<file path="src/rtl/syn_av_mm_csr_pkg.sv">
// Shared constants, decode result type and address decode helper for the
// syn_av_mm CSR responder.
package syn_av_mm_csr_pkg;

   localparam int RD_LAT_MAX = 8;
   localparam int ERR_CNT_W  = 16;

   typedef enum logic [1:0] {
      DEC_RW,
      DEC_RO,
      DEC_UNMAPPED
   } dec_e;

   // The full-width compare makes any nonzero upper address bit fall through to unmapped.
   function automatic dec_e decode_addr(input logic [31:0] addr, input int unsigned num_regs);
      if (addr < num_regs)
         return DEC_RW;
      else if (addr < 2 * num_regs)
         return DEC_RO;
      else
         return DEC_UNMAPPED;
   endfunction

endpackage

</file>
<file path="src/rtl/syn_av_mm_rd_pipe.sv">
// Fixed-latency read return pipe: RD_LAT stages of {valid, data}. A stage's
// data is zero whenever its valid is low.
module syn_av_mm_rd_pipe #(
   parameter int DATA_W = 32,
   parameter int RD_LAT = 2
) (
   input  logic              clk_i,
   input  logic              rst_ni,
   input  logic              vld_i,
   input  logic [DATA_W-1:0] data_i,
   output logic              vld_o,
   output logic [DATA_W-1:0] data_o
);

   logic [RD_LAT-1:0]             vld_q;
   logic [RD_LAT-1:0][DATA_W-1:0] data_q;

   always_ff @(posedge clk_i or negedge rst_ni) begin
      if (!rst_ni) begin
         vld_q  <= '0;
         data_q <= '0;
      end else begin
         vld_q[0]  <= vld_i;
         data_q[0] <= vld_i ? data_i : '0;
         for (int i = 1; i < RD_LAT; i++) begin
            vld_q[i]  <= vld_q[i-1];
            data_q[i] <= data_q[i-1];
         end
      end
   end

   assign vld_o  = vld_q[RD_LAT-1];
   assign data_o = data_q[RD_LAT-1];

endmodule

</file>
<file path="src/rtl/syn_av_mm_csr_slave.sv">
// Avalon-MM CSR responder: RW config bank, RO status window, pipelined
// fixed-latency reads and a saturating protocol/decode error counter.
module syn_av_mm_csr_slave
   import syn_av_mm_csr_pkg::*;
#(
   parameter int ADDR_W   = 12,
   parameter int DATA_W   = 32,
   parameter int NUM_REGS = 16,
   parameter int RD_LAT   = 2
) (
   input  logic                       av_clk,
   input  logic                       av_rst,
   input  logic                       av_read,
   input  logic                       av_write,
   input  logic [ADDR_W-1:0]          av_addr,
   input  logic [DATA_W-1:0]          av_write_data,
   output logic [DATA_W-1:0]          av_read_data,
   output logic                       av_rd_data_valid,
   output logic [NUM_REGS*DATA_W-1:0] cfg_regs_o,
   output logic [NUM_REGS-1:0]        cfg_wr_pulse_o,
   input  logic [NUM_REGS*DATA_W-1:0] status_i,
   output logic [ERR_CNT_W-1:0]       err_cnt_o
);

   localparam int IDX_W = (NUM_REGS > 1) ? $clog2(NUM_REGS) : 1;

   logic [NUM_REGS-1:0][DATA_W-1:0] cfg_q, cfg_d;
   logic [NUM_REGS-1:0][DATA_W-1:0] status_w;
   logic [NUM_REGS-1:0]             pulse_q, pulse_d;
   logic [ERR_CNT_W-1:0]            err_q, err_d;
   logic [IDX_W-1:0]                idx;
   dec_e                            dec;
   logic                            wr_hit, rd_vld, err_inc;
   logic [DATA_W-1:0]               rd_data;

   assign status_w = status_i;
   assign dec      = decode_addr(32'(av_addr), NUM_REGS);
   assign idx      = av_addr[IDX_W-1:0];
   assign wr_hit   = av_write && (dec == DEC_RW);
   // A write wins a read/write collision; the read is discarded.
   assign rd_vld   = av_read && !av_write;
   // At most one error per cycle, however many rules the cycle breaks.
   assign err_inc  = (av_read && av_write)
                   || (av_write && (dec != DEC_RW))
                   || (av_read && (dec == DEC_UNMAPPED));

   always_comb begin
      cfg_d   = cfg_q;
      pulse_d = '0;
      if (wr_hit) begin
         cfg_d[idx]   = av_write_data;
         pulse_d[idx] = 1'b1;
      end
   end

   always_comb begin
      err_d = err_q;
      if (err_inc && (err_q != '1))
         err_d = err_q + 1'b1;
   end

   always_comb begin
      rd_data = '0;
      case (dec)
         DEC_RW:  rd_data = cfg_q[idx];
         DEC_RO:  rd_data = status_w[idx];
         default: rd_data = '0;
      endcase
   end

   always_ff @(posedge av_clk or negedge av_rst) begin
      if (!av_rst) begin
         cfg_q   <= '0;
         pulse_q <= '0;
         err_q   <= '0;
      end else begin
         cfg_q   <= cfg_d;
         pulse_q <= pulse_d;
         err_q   <= err_d;
      end
   end

   syn_av_mm_rd_pipe #(
      .DATA_W (DATA_W),
      .RD_LAT (RD_LAT)
   ) u_rd_pipe (
      .clk_i  (av_clk),
      .rst_ni (av_rst),
      .vld_i  (rd_vld),
      .data_i (rd_data),
      .vld_o  (av_rd_data_valid),
      .data_o (av_read_data)
   );

   assign cfg_regs_o     = cfg_q;
   assign cfg_wr_pulse_o = pulse_q;
   assign err_cnt_o      = err_q;

endmodule

</file>
<file path="config.mk">
export PLATFORM = asap7
export DESIGN_NAME = syn_av_mm_csr_slave
export DESIGN_NICKNAME = d
export VERILOG_FILES = /design/src/rtl/syn_av_mm_csr_pkg.sv /design/src/rtl/syn_av_mm_rd_pipe.sv /design/src/rtl/syn_av_mm_csr_slave.sv
export SDC_FILE = /design/constraint.sdc
export NUM_CORES = 1
export LEC_CHECK = 0
export BUFFER_PORTS_ARGS = -buffer_cell BUFx2_ASAP7_75t_R
export CORE_AREA = 1 1 38.2 38.4
export CORNER = BC
export DETAILED_ROUTE_END_ITERATION = 12
export DIE_AREA = 0 0 39.2 39.4
export PLACE_DENSITY = 0.71
export SLEW_MARGIN = 20
export SYNTH_ARGS = -nofsm -noshare
export SYNTH_HDL_FRONTEND = slang
export SYNTH_HIERARCHICAL = 1
export SYNTH_MINIMUM_KEEP_SIZE = 0
export SYNTH_SLANG_ARGS = --single-unit
</file>
<file path="constraint.sdc">
# times in ps, capacitances in fF
create_clock -name av_clk -period 640 [get_ports av_clk]
set_input_delay 32 -clock av_clk [delete_from_list [all_inputs] [get_ports av_clk]]
set_output_delay 32 -clock av_clk [all_outputs]
set_load 1 [all_outputs]
</file>
==> impl_metrics.ini, run 1 <==
[hold_path]
hold_path_class = in -> reg
worstHoldPathCells = 3
min_from = av_write_data[29]
min_to = cfg_regs_o[189]

[flow_run]
drv_cap = 0

[pwr]
power.leakage_nw = 386
peakVddDrop_v = 0.00208
p_per_area_nw_per_um2 = 3950

[sta]
post-route-period-util = 0.572
worst_clock_skew_ps = 8.77
rsz0062_at_grt = no
relSlewSlack = 0.132
post-route-min-period_ps = 366
finalHoldViolCount = 0
tightest_slew_ps = 278
slew_violations = 0
hold_ws_ps = 6.72
final-setup-viol-count = 0
finalSetupTns_ps = 0
max_freq_ghz = 2.73

[cells_and_area]
final_cell_mix = 1,216 x BUFx2, 744 x INVx1, 711 x AND2x2
layout_commonest_cell = BUFx2
drive_gt1_frac = 0.456
area_growth_syn_to_layout_pct = 20.9
num_antenna_cells = 0
nets = 6380

[setup_path]
critPathKind = in -> reg
r2r_cells = 5
end_kind = register
required_ps = 705
r2r-end = err_cnt_o[13]
start_kind = input pin
r2r_slack_ps = 401
cp.arrival_ps = 432
path_max_fanout = 66
reg2reg_from = err_cnt_o[0]

[floorplan]
core_region_area_um2 = 1380
initial_utilization = 0.391
dieArea_um2 = 1540
rows = 138
die_height_um = 39.4
die_width_um = 39.2
ioPinCount = 1137

[synthesis]
synth_seq_cells = 610
synth_xor_area_frac = 0.00296
yosysTopAreaCellShare = 0.427
ys_types = 31
avgSynthCellArea_um2 = 0.126
synth_warnings = 33
synth_comb_area_leader = compound AO/OA/AOI/OAI gates
syn_area_um2 = 542
synth_top_area_cell = DFFASRHQNx1
synth_fa_ha_area_frac = 0
yosys.area_share.simple = 0.210
yosysSeqAreaShare = 0.427
synth_compound_area_frac = 0.238
synthTopCellsByArea = DFFASRHQNx1 43%, AND2x2 11%, AO21x1 11%, OA211x2 6.9%, INVx1 6.0%
synth_cells = 4284

[global_route]
grt_pass1_vias = 41000
grt_pass1_wl_mm = 31.6
grt_use_m2 = 0.378
top_usage_layer = M2
grt_max_degree = 119
use_m4 = 0.0856
m3_usage = 0.349
grt.total_usage = 0.178
grt-ovfl-total = 0

[clock_network]
clk_latency_ps = 78
cts.clk_slew.worst_paths_ps = 16
clockBufferDepth = 3
cts_tree = done
cts_resized = 0
numClockSinks = 610
postCtsSetupBuffers = 0
h-tree-depth = 2
cts_buffers = 36
root_buffer = BUFx8

[routing]
wire_per_inst_um = 3.89
vias_per_cell = 7.97
drt_pass1_iterations = 6
vias = 49400
drt_first_iter_violations = 1593
drt_drc_violations_left = 0
drtAntennaViolNets = 0
wl_mm = 24.1

[place]
routabilityCongestion = 0.620
dp_hpwl_mm = 18.3
port_buffers = 1136

[run_status]
status = completed
==> sequential cells by signal, summed over array words and instances (netlist names) <==
name              flops
u_rd_pipe/data_o     32
u_rd_pipe/data_q     32
u_rd_pipe/vld_q       2
err_cnt_o            16
cfg_wr_pulse_o       16
cfg_regs_o          512
==> area by class of cell <==
class	count	area (um2)
fillers	7284	729
multi-input cells	2550	244
flip-flops and latches	610	231
repair buffers	1250	93.7
inverters	762	33.9
tie cells	610	26.7
clock buffers	49	12.8
well taps	346	10.1
clock inverters	13	2.39
==> synthesized netlist by cell type <==
| cell | number |
|---|---|
| BUFx4f | 19 |
| AO21x2 | 95 |
| BUFx2 | 214 |
| AO33x2 | 19 |
| OR4x1 | 40 |
| BUFx6f | 57 |
| TIEHIx1 | 2 |
| AND4x1 | 1 |
| DFFASRHQNx1 | 610 |
| OR2x6 | 16 |
| INVx4 | 5 |
| AND3x1 | 16 |
| OA22x2 | 64 |
| BUFx3 | 70 |
| OR2x2 | 38 |
| AOI22x1 | 1 |
| OR5x1 | 10 |
| NAND2x1 | 334 |
| OA211x2 | 319 |
| XNOR2x2 | 10 |
| OA21x2 | 61 |
| INVx3 | 11 |
| OR3x1 | 45 |
| NOR2x1 | 64 |
| INVx2 | 1 |
| AO21x1 | 654 |
| AO22x1 | 1 |
| AND2x2 | 711 |
| OAI21x1 | 6 |
| AO32x1 | 45 |
| INVx1 | 745 |
==> stage by stage <==
step	util	std cells	instance area [um2]	setup WS [ps]	total power [mW]
2_1_floorplan	-	4892	568	425	1.22
3_3_place_gp	0.457	6045	632	212	1.44
3_5_place_dp	0.457	6045	632	220	1.44
4_1_cts	0.472	6185	653	301	2.56
5_1_grt	0.473	6190	655	273	2.63
6_report	0.473	6190	655	274	2.59
==> what timing repair did <==
| item | 4_1_cts | 5_1_grt |
|---|---|---|
| hold endpoints to repair | 506 | 0 |
| endpoints found under the setup margin | 0 | 0 |
| hold buffers | 78 | 0 |
==> how the worst max path moves through the flow <==
stage                 start  slack (ps)                   end  cells past startpoint
6_report         av_addr[0]         274  u_rd_pipe/data_q[15]                      7
5_1_grt          av_addr[0]         273  u_rd_pipe/data_q[15]                      7
4_1_cts          av_addr[0]         301  u_rd_pipe/data_q[15]                      7
3_5_place_dp     av_addr[0]         220  u_rd_pipe/data_q[15]                      7
3_3_place_gp     av_addr[0]         212  u_rd_pipe/data_q[15]                      7
2_1_floorplan  err_cnt_o[1]         425         err_cnt_o[13]                      5
==> critical path, cell delays in order <==
cell	delay, ps
BUFx3	32
INVx3	82
NAND2x1	104
OA22x2	51
AO33x2	32
OR4x1	25
AND2x2	14
==> cells by family after synthesis <==
| kind of cell | count (synthesis) |
|---|---|
| DFF | 610 |
| other | 2 |
| AOI/OAI and AO/OA | 1265 |
| and+or+nand+nor | 1275 |
| buffers and inverters | 1122 |
| xor gates and xnor gates | 10 |
==> metal layers <==
metal  vias to the layer above  wire, um
M5                          18      1560
M6                           6        53
M2                       26900      7200
M7                           -        24
M3                        5371     11100
M4                         886      4180
M1                       16200         -
==> power by group <==
group | switching (mW) | internal [mW]
combinational | 0.331 | 0.269
sequential | 0.0214 | 0.824
clock | 0.566 | 0.576
total | 0.918 | 1.67
Note: power is estimated with default switching activity, not from simulation.
==> inputs of run 2 (changes only) <==
Settings changed: CORE_AREA 1 1 38.2 38.4 to 1 1 37.5 37.7, DIE_AREA 0 0 39.2 39.4 to 0 0 38.5 38.7, PLACE_DENSITY 0.71 to 0.76.
Clock period 640 ps to 330 ps, I/O delays scaled along.
==> impl_metrics.ini, run 2 (synthesis results as in run 1) <==
[cells_and_area]
drive_gt1_frac = 0.466
final_cell_mix = 1,277 x BUFx2, 744 x INVx1, 711 x AND2x2
largest_reg_flops = 512
nets = 6488
fin_util = 0.499
final_area_um2 = 663
area_growth_syn_to_layout_pct = 22.5
num_antenna_cells = 0
layout_commonest_cell = BUFx2
final_cells = 6290

[setup_path]
cp.depth = 7
critPathKind = in -> reg
crit_family = buffers and inverters
r2r_cells = 5
startpoint = av_addr[2]
crit_buf_inv = 4
cp.arrival_ps = 318
start_kind = input pin
path_cells = BUFx2, BUFx2, INVx1, OR5x1, OR2x6, INVx4, AO21x1
reg2reg_from = err_cnt_o[0]
slowest_delay_ps = 51
path_max_fanout = 33
crit_path_frequent_cell = BUFx2
end_kind = register
required_ps = 387
cp_slowest_cell = OR5x1

[flow_run]
drv_cap = 0

[clock_network]
numClockSinks = 610
cts.clk_slew.worst_paths_ps = 19
clk_latency_ps = 80
cts_buffers = 35
root_buffer = BUFx8
cts_resized = 0
clockBufferDepth = 3
h-tree-depth = 2
cts_tree = done

[sta]
finalSetupTns_ps = 0
post-route-min-period_ps = 262
worst_clock_skew_ps = 11.3
max_freq_ghz = 3.82
finalHoldViolCount = 0
slew_violations = 0
relSlewSlack = 0.337
post-route-period-util = 0.793
final-setup-viol-count = 0
tightest_slew_ps = 212
rsz0062_at_grt = no

[place]
dp_hpwl_mm = 17.7
post-place-cells = 6088
port_buffers = 1136
postPlaceCellArea_um2 = 638
routabilityCongestion = 0.653

[global_route]
grt_pass1_vias = 41800
grt_pass1_wl_mm = 30.6
grt.total_usage = 0.177
grt-ovfl-total = 0
grt_max_degree = 85

[pwr]
p_per_area_nw_per_um2 = 7410
peakVddDrop_v = 0.00393
power.leakage_nw = 394
total_power_mw = 4.91

[floorplan]
ioPinCount = 1137
rows = 135
initial_utilization = 0.408
dieArea_um2 = 1490
core_region_area_um2 = 1330
die_height_um = 38.7
die_width_um = 38.5

[run_status]
status = completed

[routing]
routed-wl-m3_mm = 10.6
wl_mm = 23.1
drtAntennaViolNets = 0
drt-m2-wl_mm = 6.85
drt_first_iter_violations = 1536
wire_per_inst_um = 3.67
route.m4.wl_mm = 3.95
vias_per_cell = 7.89
drt_pass1_iterations = 5
drt_drc_violations_left = 0
vias = 49600

[hold_path]
hold_path_class = in -> reg
worstHoldPathCells = 5
min_from = av_write_data[19]
-- run 2: cell types whose count changed in the layout (fill, tap and decap cells not counted), sizes merged --
cell / delta
BUF: +104
CKINVDC: -1
INV: +5
-- run 2: worst paths after layout --
kind | to | slack [ps]
worst min register to register | u_rd_pipe/data_o[28] | 27
max in group asynchronous | cfg_regs_o[27] | 236
worst max-delay path | cfg_regs_o[445] | 68
worst max register to register | err_cnt_o[13] | 96
min in group asynchronous | err_cnt_o[15] | 8
worst min-delay path | cfg_regs_o[467] | 5
-- run 2: layout make-up --
type / instances / area [um2]
Multi-Input combinational cell: 2550 / 244
Inverter: 762 / 33.9
Clock buffer: 44 / 11.7
Sequential cell: 610 / 231
Tap cell: 338 / 9.86
Timing Repair Buffer: 1359 / 103
Clock inverter: 17 / 2.58
Tie cell: 610 / 26.7
Fill cell: 6957 / 665
-- run 2: repair_timing --
action | 4_1_cts | 5_1_grt
endpoints found under the hold margin | 583 | 0
hold buffers | 139 | 0
setup buffers | 0 | 0
-- run 2: power by group --
part / leakage (nW) / switching, mW / internal (mW)
registers: 61.0 / 0.0408 / 1.60
logic: 320 / 0.614 / 0.524
clock network: 13.0 / 1.10 / 1.04
total: 394 / 1.75 / 3.16
-- run 2: through the flow --
stage                     setup slack (ps)  hold WS, ps
after global placement                49.6         31.0
after CTS                             98.1       0.0735
after floorplan                        115       -0.403
after global routing                  89.9         4.14
final                                 68.4         4.66
after detailed placement              48.2         31.1
-- run 2: worst min-delay path, stage by stage --
cell,delay [ps]
BUFx2,11
BUFx2,12
BUFx2,12
BUFx2,19
AO21x2,22
-- run 2: per-layer routing --
| metal | global-route usage | part of all wire |
|---|---|---|
| M2 | 0.377 | 0.30 |
| M7 | 0.000485 | 0.00030 |
| M6 | 0.00260 | 0.0021 |
| M4 | 0.0768 | 0.17 |
| M3 | 0.352 | 0.46 |
| M5 | 0.0673 | 0.068 |
==> inputs of run 3 (changes only) <==
Clock period 330 ps to 230 ps, I/O delays scaled along.
==> impl_metrics.ini, run 3 (synthesis results as in run 1) <==
[global_route]
grt.total_usage = 0.178
grt_pass1_wl_mm = 30.8
grt_pass1_vias = 42900
grt-ovfl-total = 0
grt_max_degree = 62

[clock_network]
numClockSinks = 610
postCtsSetupBuffers = 0
clk_latency_ps = 78
clockBufferDepth = 3
root_buffer = BUFx8
cts_tree = done
cts_resized = 0
cts.clk_slew.worst_paths_ps = 15
cts_buffers = 34
h-tree-depth = 2
cts_hold_buf = 141

[floorplan]
die_width_um = 38.5
ioPinCount = 1137
dieArea_um2 = 1490
die_height_um = 38.7
initial_utilization = 0.408
core_region_area_um2 = 1330
rows = 135

[pwr]
power.leakage_nw = 420
total_power_mw = 7.11
p_per_area_nw_per_um2 = 10400
peakVddDrop_v = 0.00638

[sta]
post-route-period-util = 0.951
relSlewSlack = 0.516
finalHoldViolCount = 0
post-route-min-period_ps = 219
final-setup-viol-count = 0
worst_clock_skew_ps = 8.77
hold_ws_ps = 8.44
tightest_slew_ps = 155
rsz0062_at_grt = no
slew_violations = 0
max_freq_ghz = 4.57

[cells_and_area]
nets = 6657
area_growth_syn_to_layout_pct = 26.0
num_antenna_cells = 0
final_cell_mix = 1,279 x BUFx2, 744 x INVx1, 711 x AND2x2
largest_reg_flops = 512
final_area_um2 = 683
drive_gt1_frac = 0.480
layout_commonest_cell = BUFx2

[hold_path]
min_from = av_write_data[19]
hold_path_class = in -> reg

[routing]
wire_per_inst_um = 3.57
drt_first_iter_violations = 1558
wl_mm = 23.1
drt_pass1_iterations = 4
drt_drc_violations_left = 0
vias_per_cell = 7.78
vias = 50200
drtAntennaViolNets = 0

[run_status]
status = completed

[setup_path]
end_kind = register
path_max_fanout = 7
slowest_delay_ps = 47
start_kind = register
critPathKind = reg -> reg
cp.arrival_ps = 284
crit_path_frequent_cell = OR5x1
required_ps = 295
reg2reg_from = err_cnt_o[3]
cp_slowest_cell = DFFASRHQNx1
startpoint = err_cnt_o[3]
path_cells = OR5x1, OR3x1, OR2x2, OR5x1, XNOR2x2

[place]
postPlaceCellArea_um2 = 658
routabilityCongestion = 0.663
port_buffers = 1136
dp_hpwl_mm = 18.5

[flow_run]
drv_cap = 0
## run 3: where the power goes
| part | switching, mW | leakage, nW | internal, mW |
|---|---|---|---|
| clock network | 1.50 | 13.1 | 1.56 |
| registers | 0.0440 | 61.0 | 2.29 |
| logic | 0.909 | 346 | 0.795 |
## run 3: final cells by class
class,instances,area (um2)
fill,6853,646
multi-input combinational,2550,244
sequential,610,231
timing repair buffer,1529,123
inverter,762,33.9
tie,610,26.7
clock buffer,49,12.7
tap,338,9.86
clock inverter,8,1.27
## run 3: metrics by stage
stage | utilization | cells | setup WS, ps | TNS [ps]
finish | 0.514 | 6456 | 11.3 | 0
global route | 0.514 | 6456 | 7.90 | 0
CTS | 0.514 | 6456 | 13.3 | 0
detailed placement | 0.496 | 6258 | -14.4 | -1393
global placement | 0.496 | 6258 | -17.3 | -1240
floorplan | - | 4892 | 15.4 | 0
## run 3: critical path: cells and delay by family, from the launching register on
kind / cells / cell delay (ps)
and+or+nand+nor: 4 / 137
DFF: 1 / 47
xor gates and xnor gates: 1 / 21
## run 3: per-layer routing
layer  part of all wire  wire length, um  track usage
M2                 0.28             6360        0.367
M3                 0.46            10600        0.352
M4                 0.20             4580       0.0953
M5                0.064             1490       0.0639
M6              0.00087               20            0
M7              0.00043               10     0.000709
## run 3: worst paths after layout
kind / slack (ps) / cells past startpoint / endpoint
worst max-delay path: 11 / 5 / err_cnt_o[13]
worst min-delay path: 8 / 5 / cfg_regs_o[467]
worst max register to register: 11 / 5 / err_cnt_o[13]
worst min register to register: 24 / 1 / u_rd_pipe/data_o[16]
max in group asynchronous: 74 / 7 / cfg_regs_o[376]
min in group asynchronous: 16 / 5 / cfg_regs_o[163]
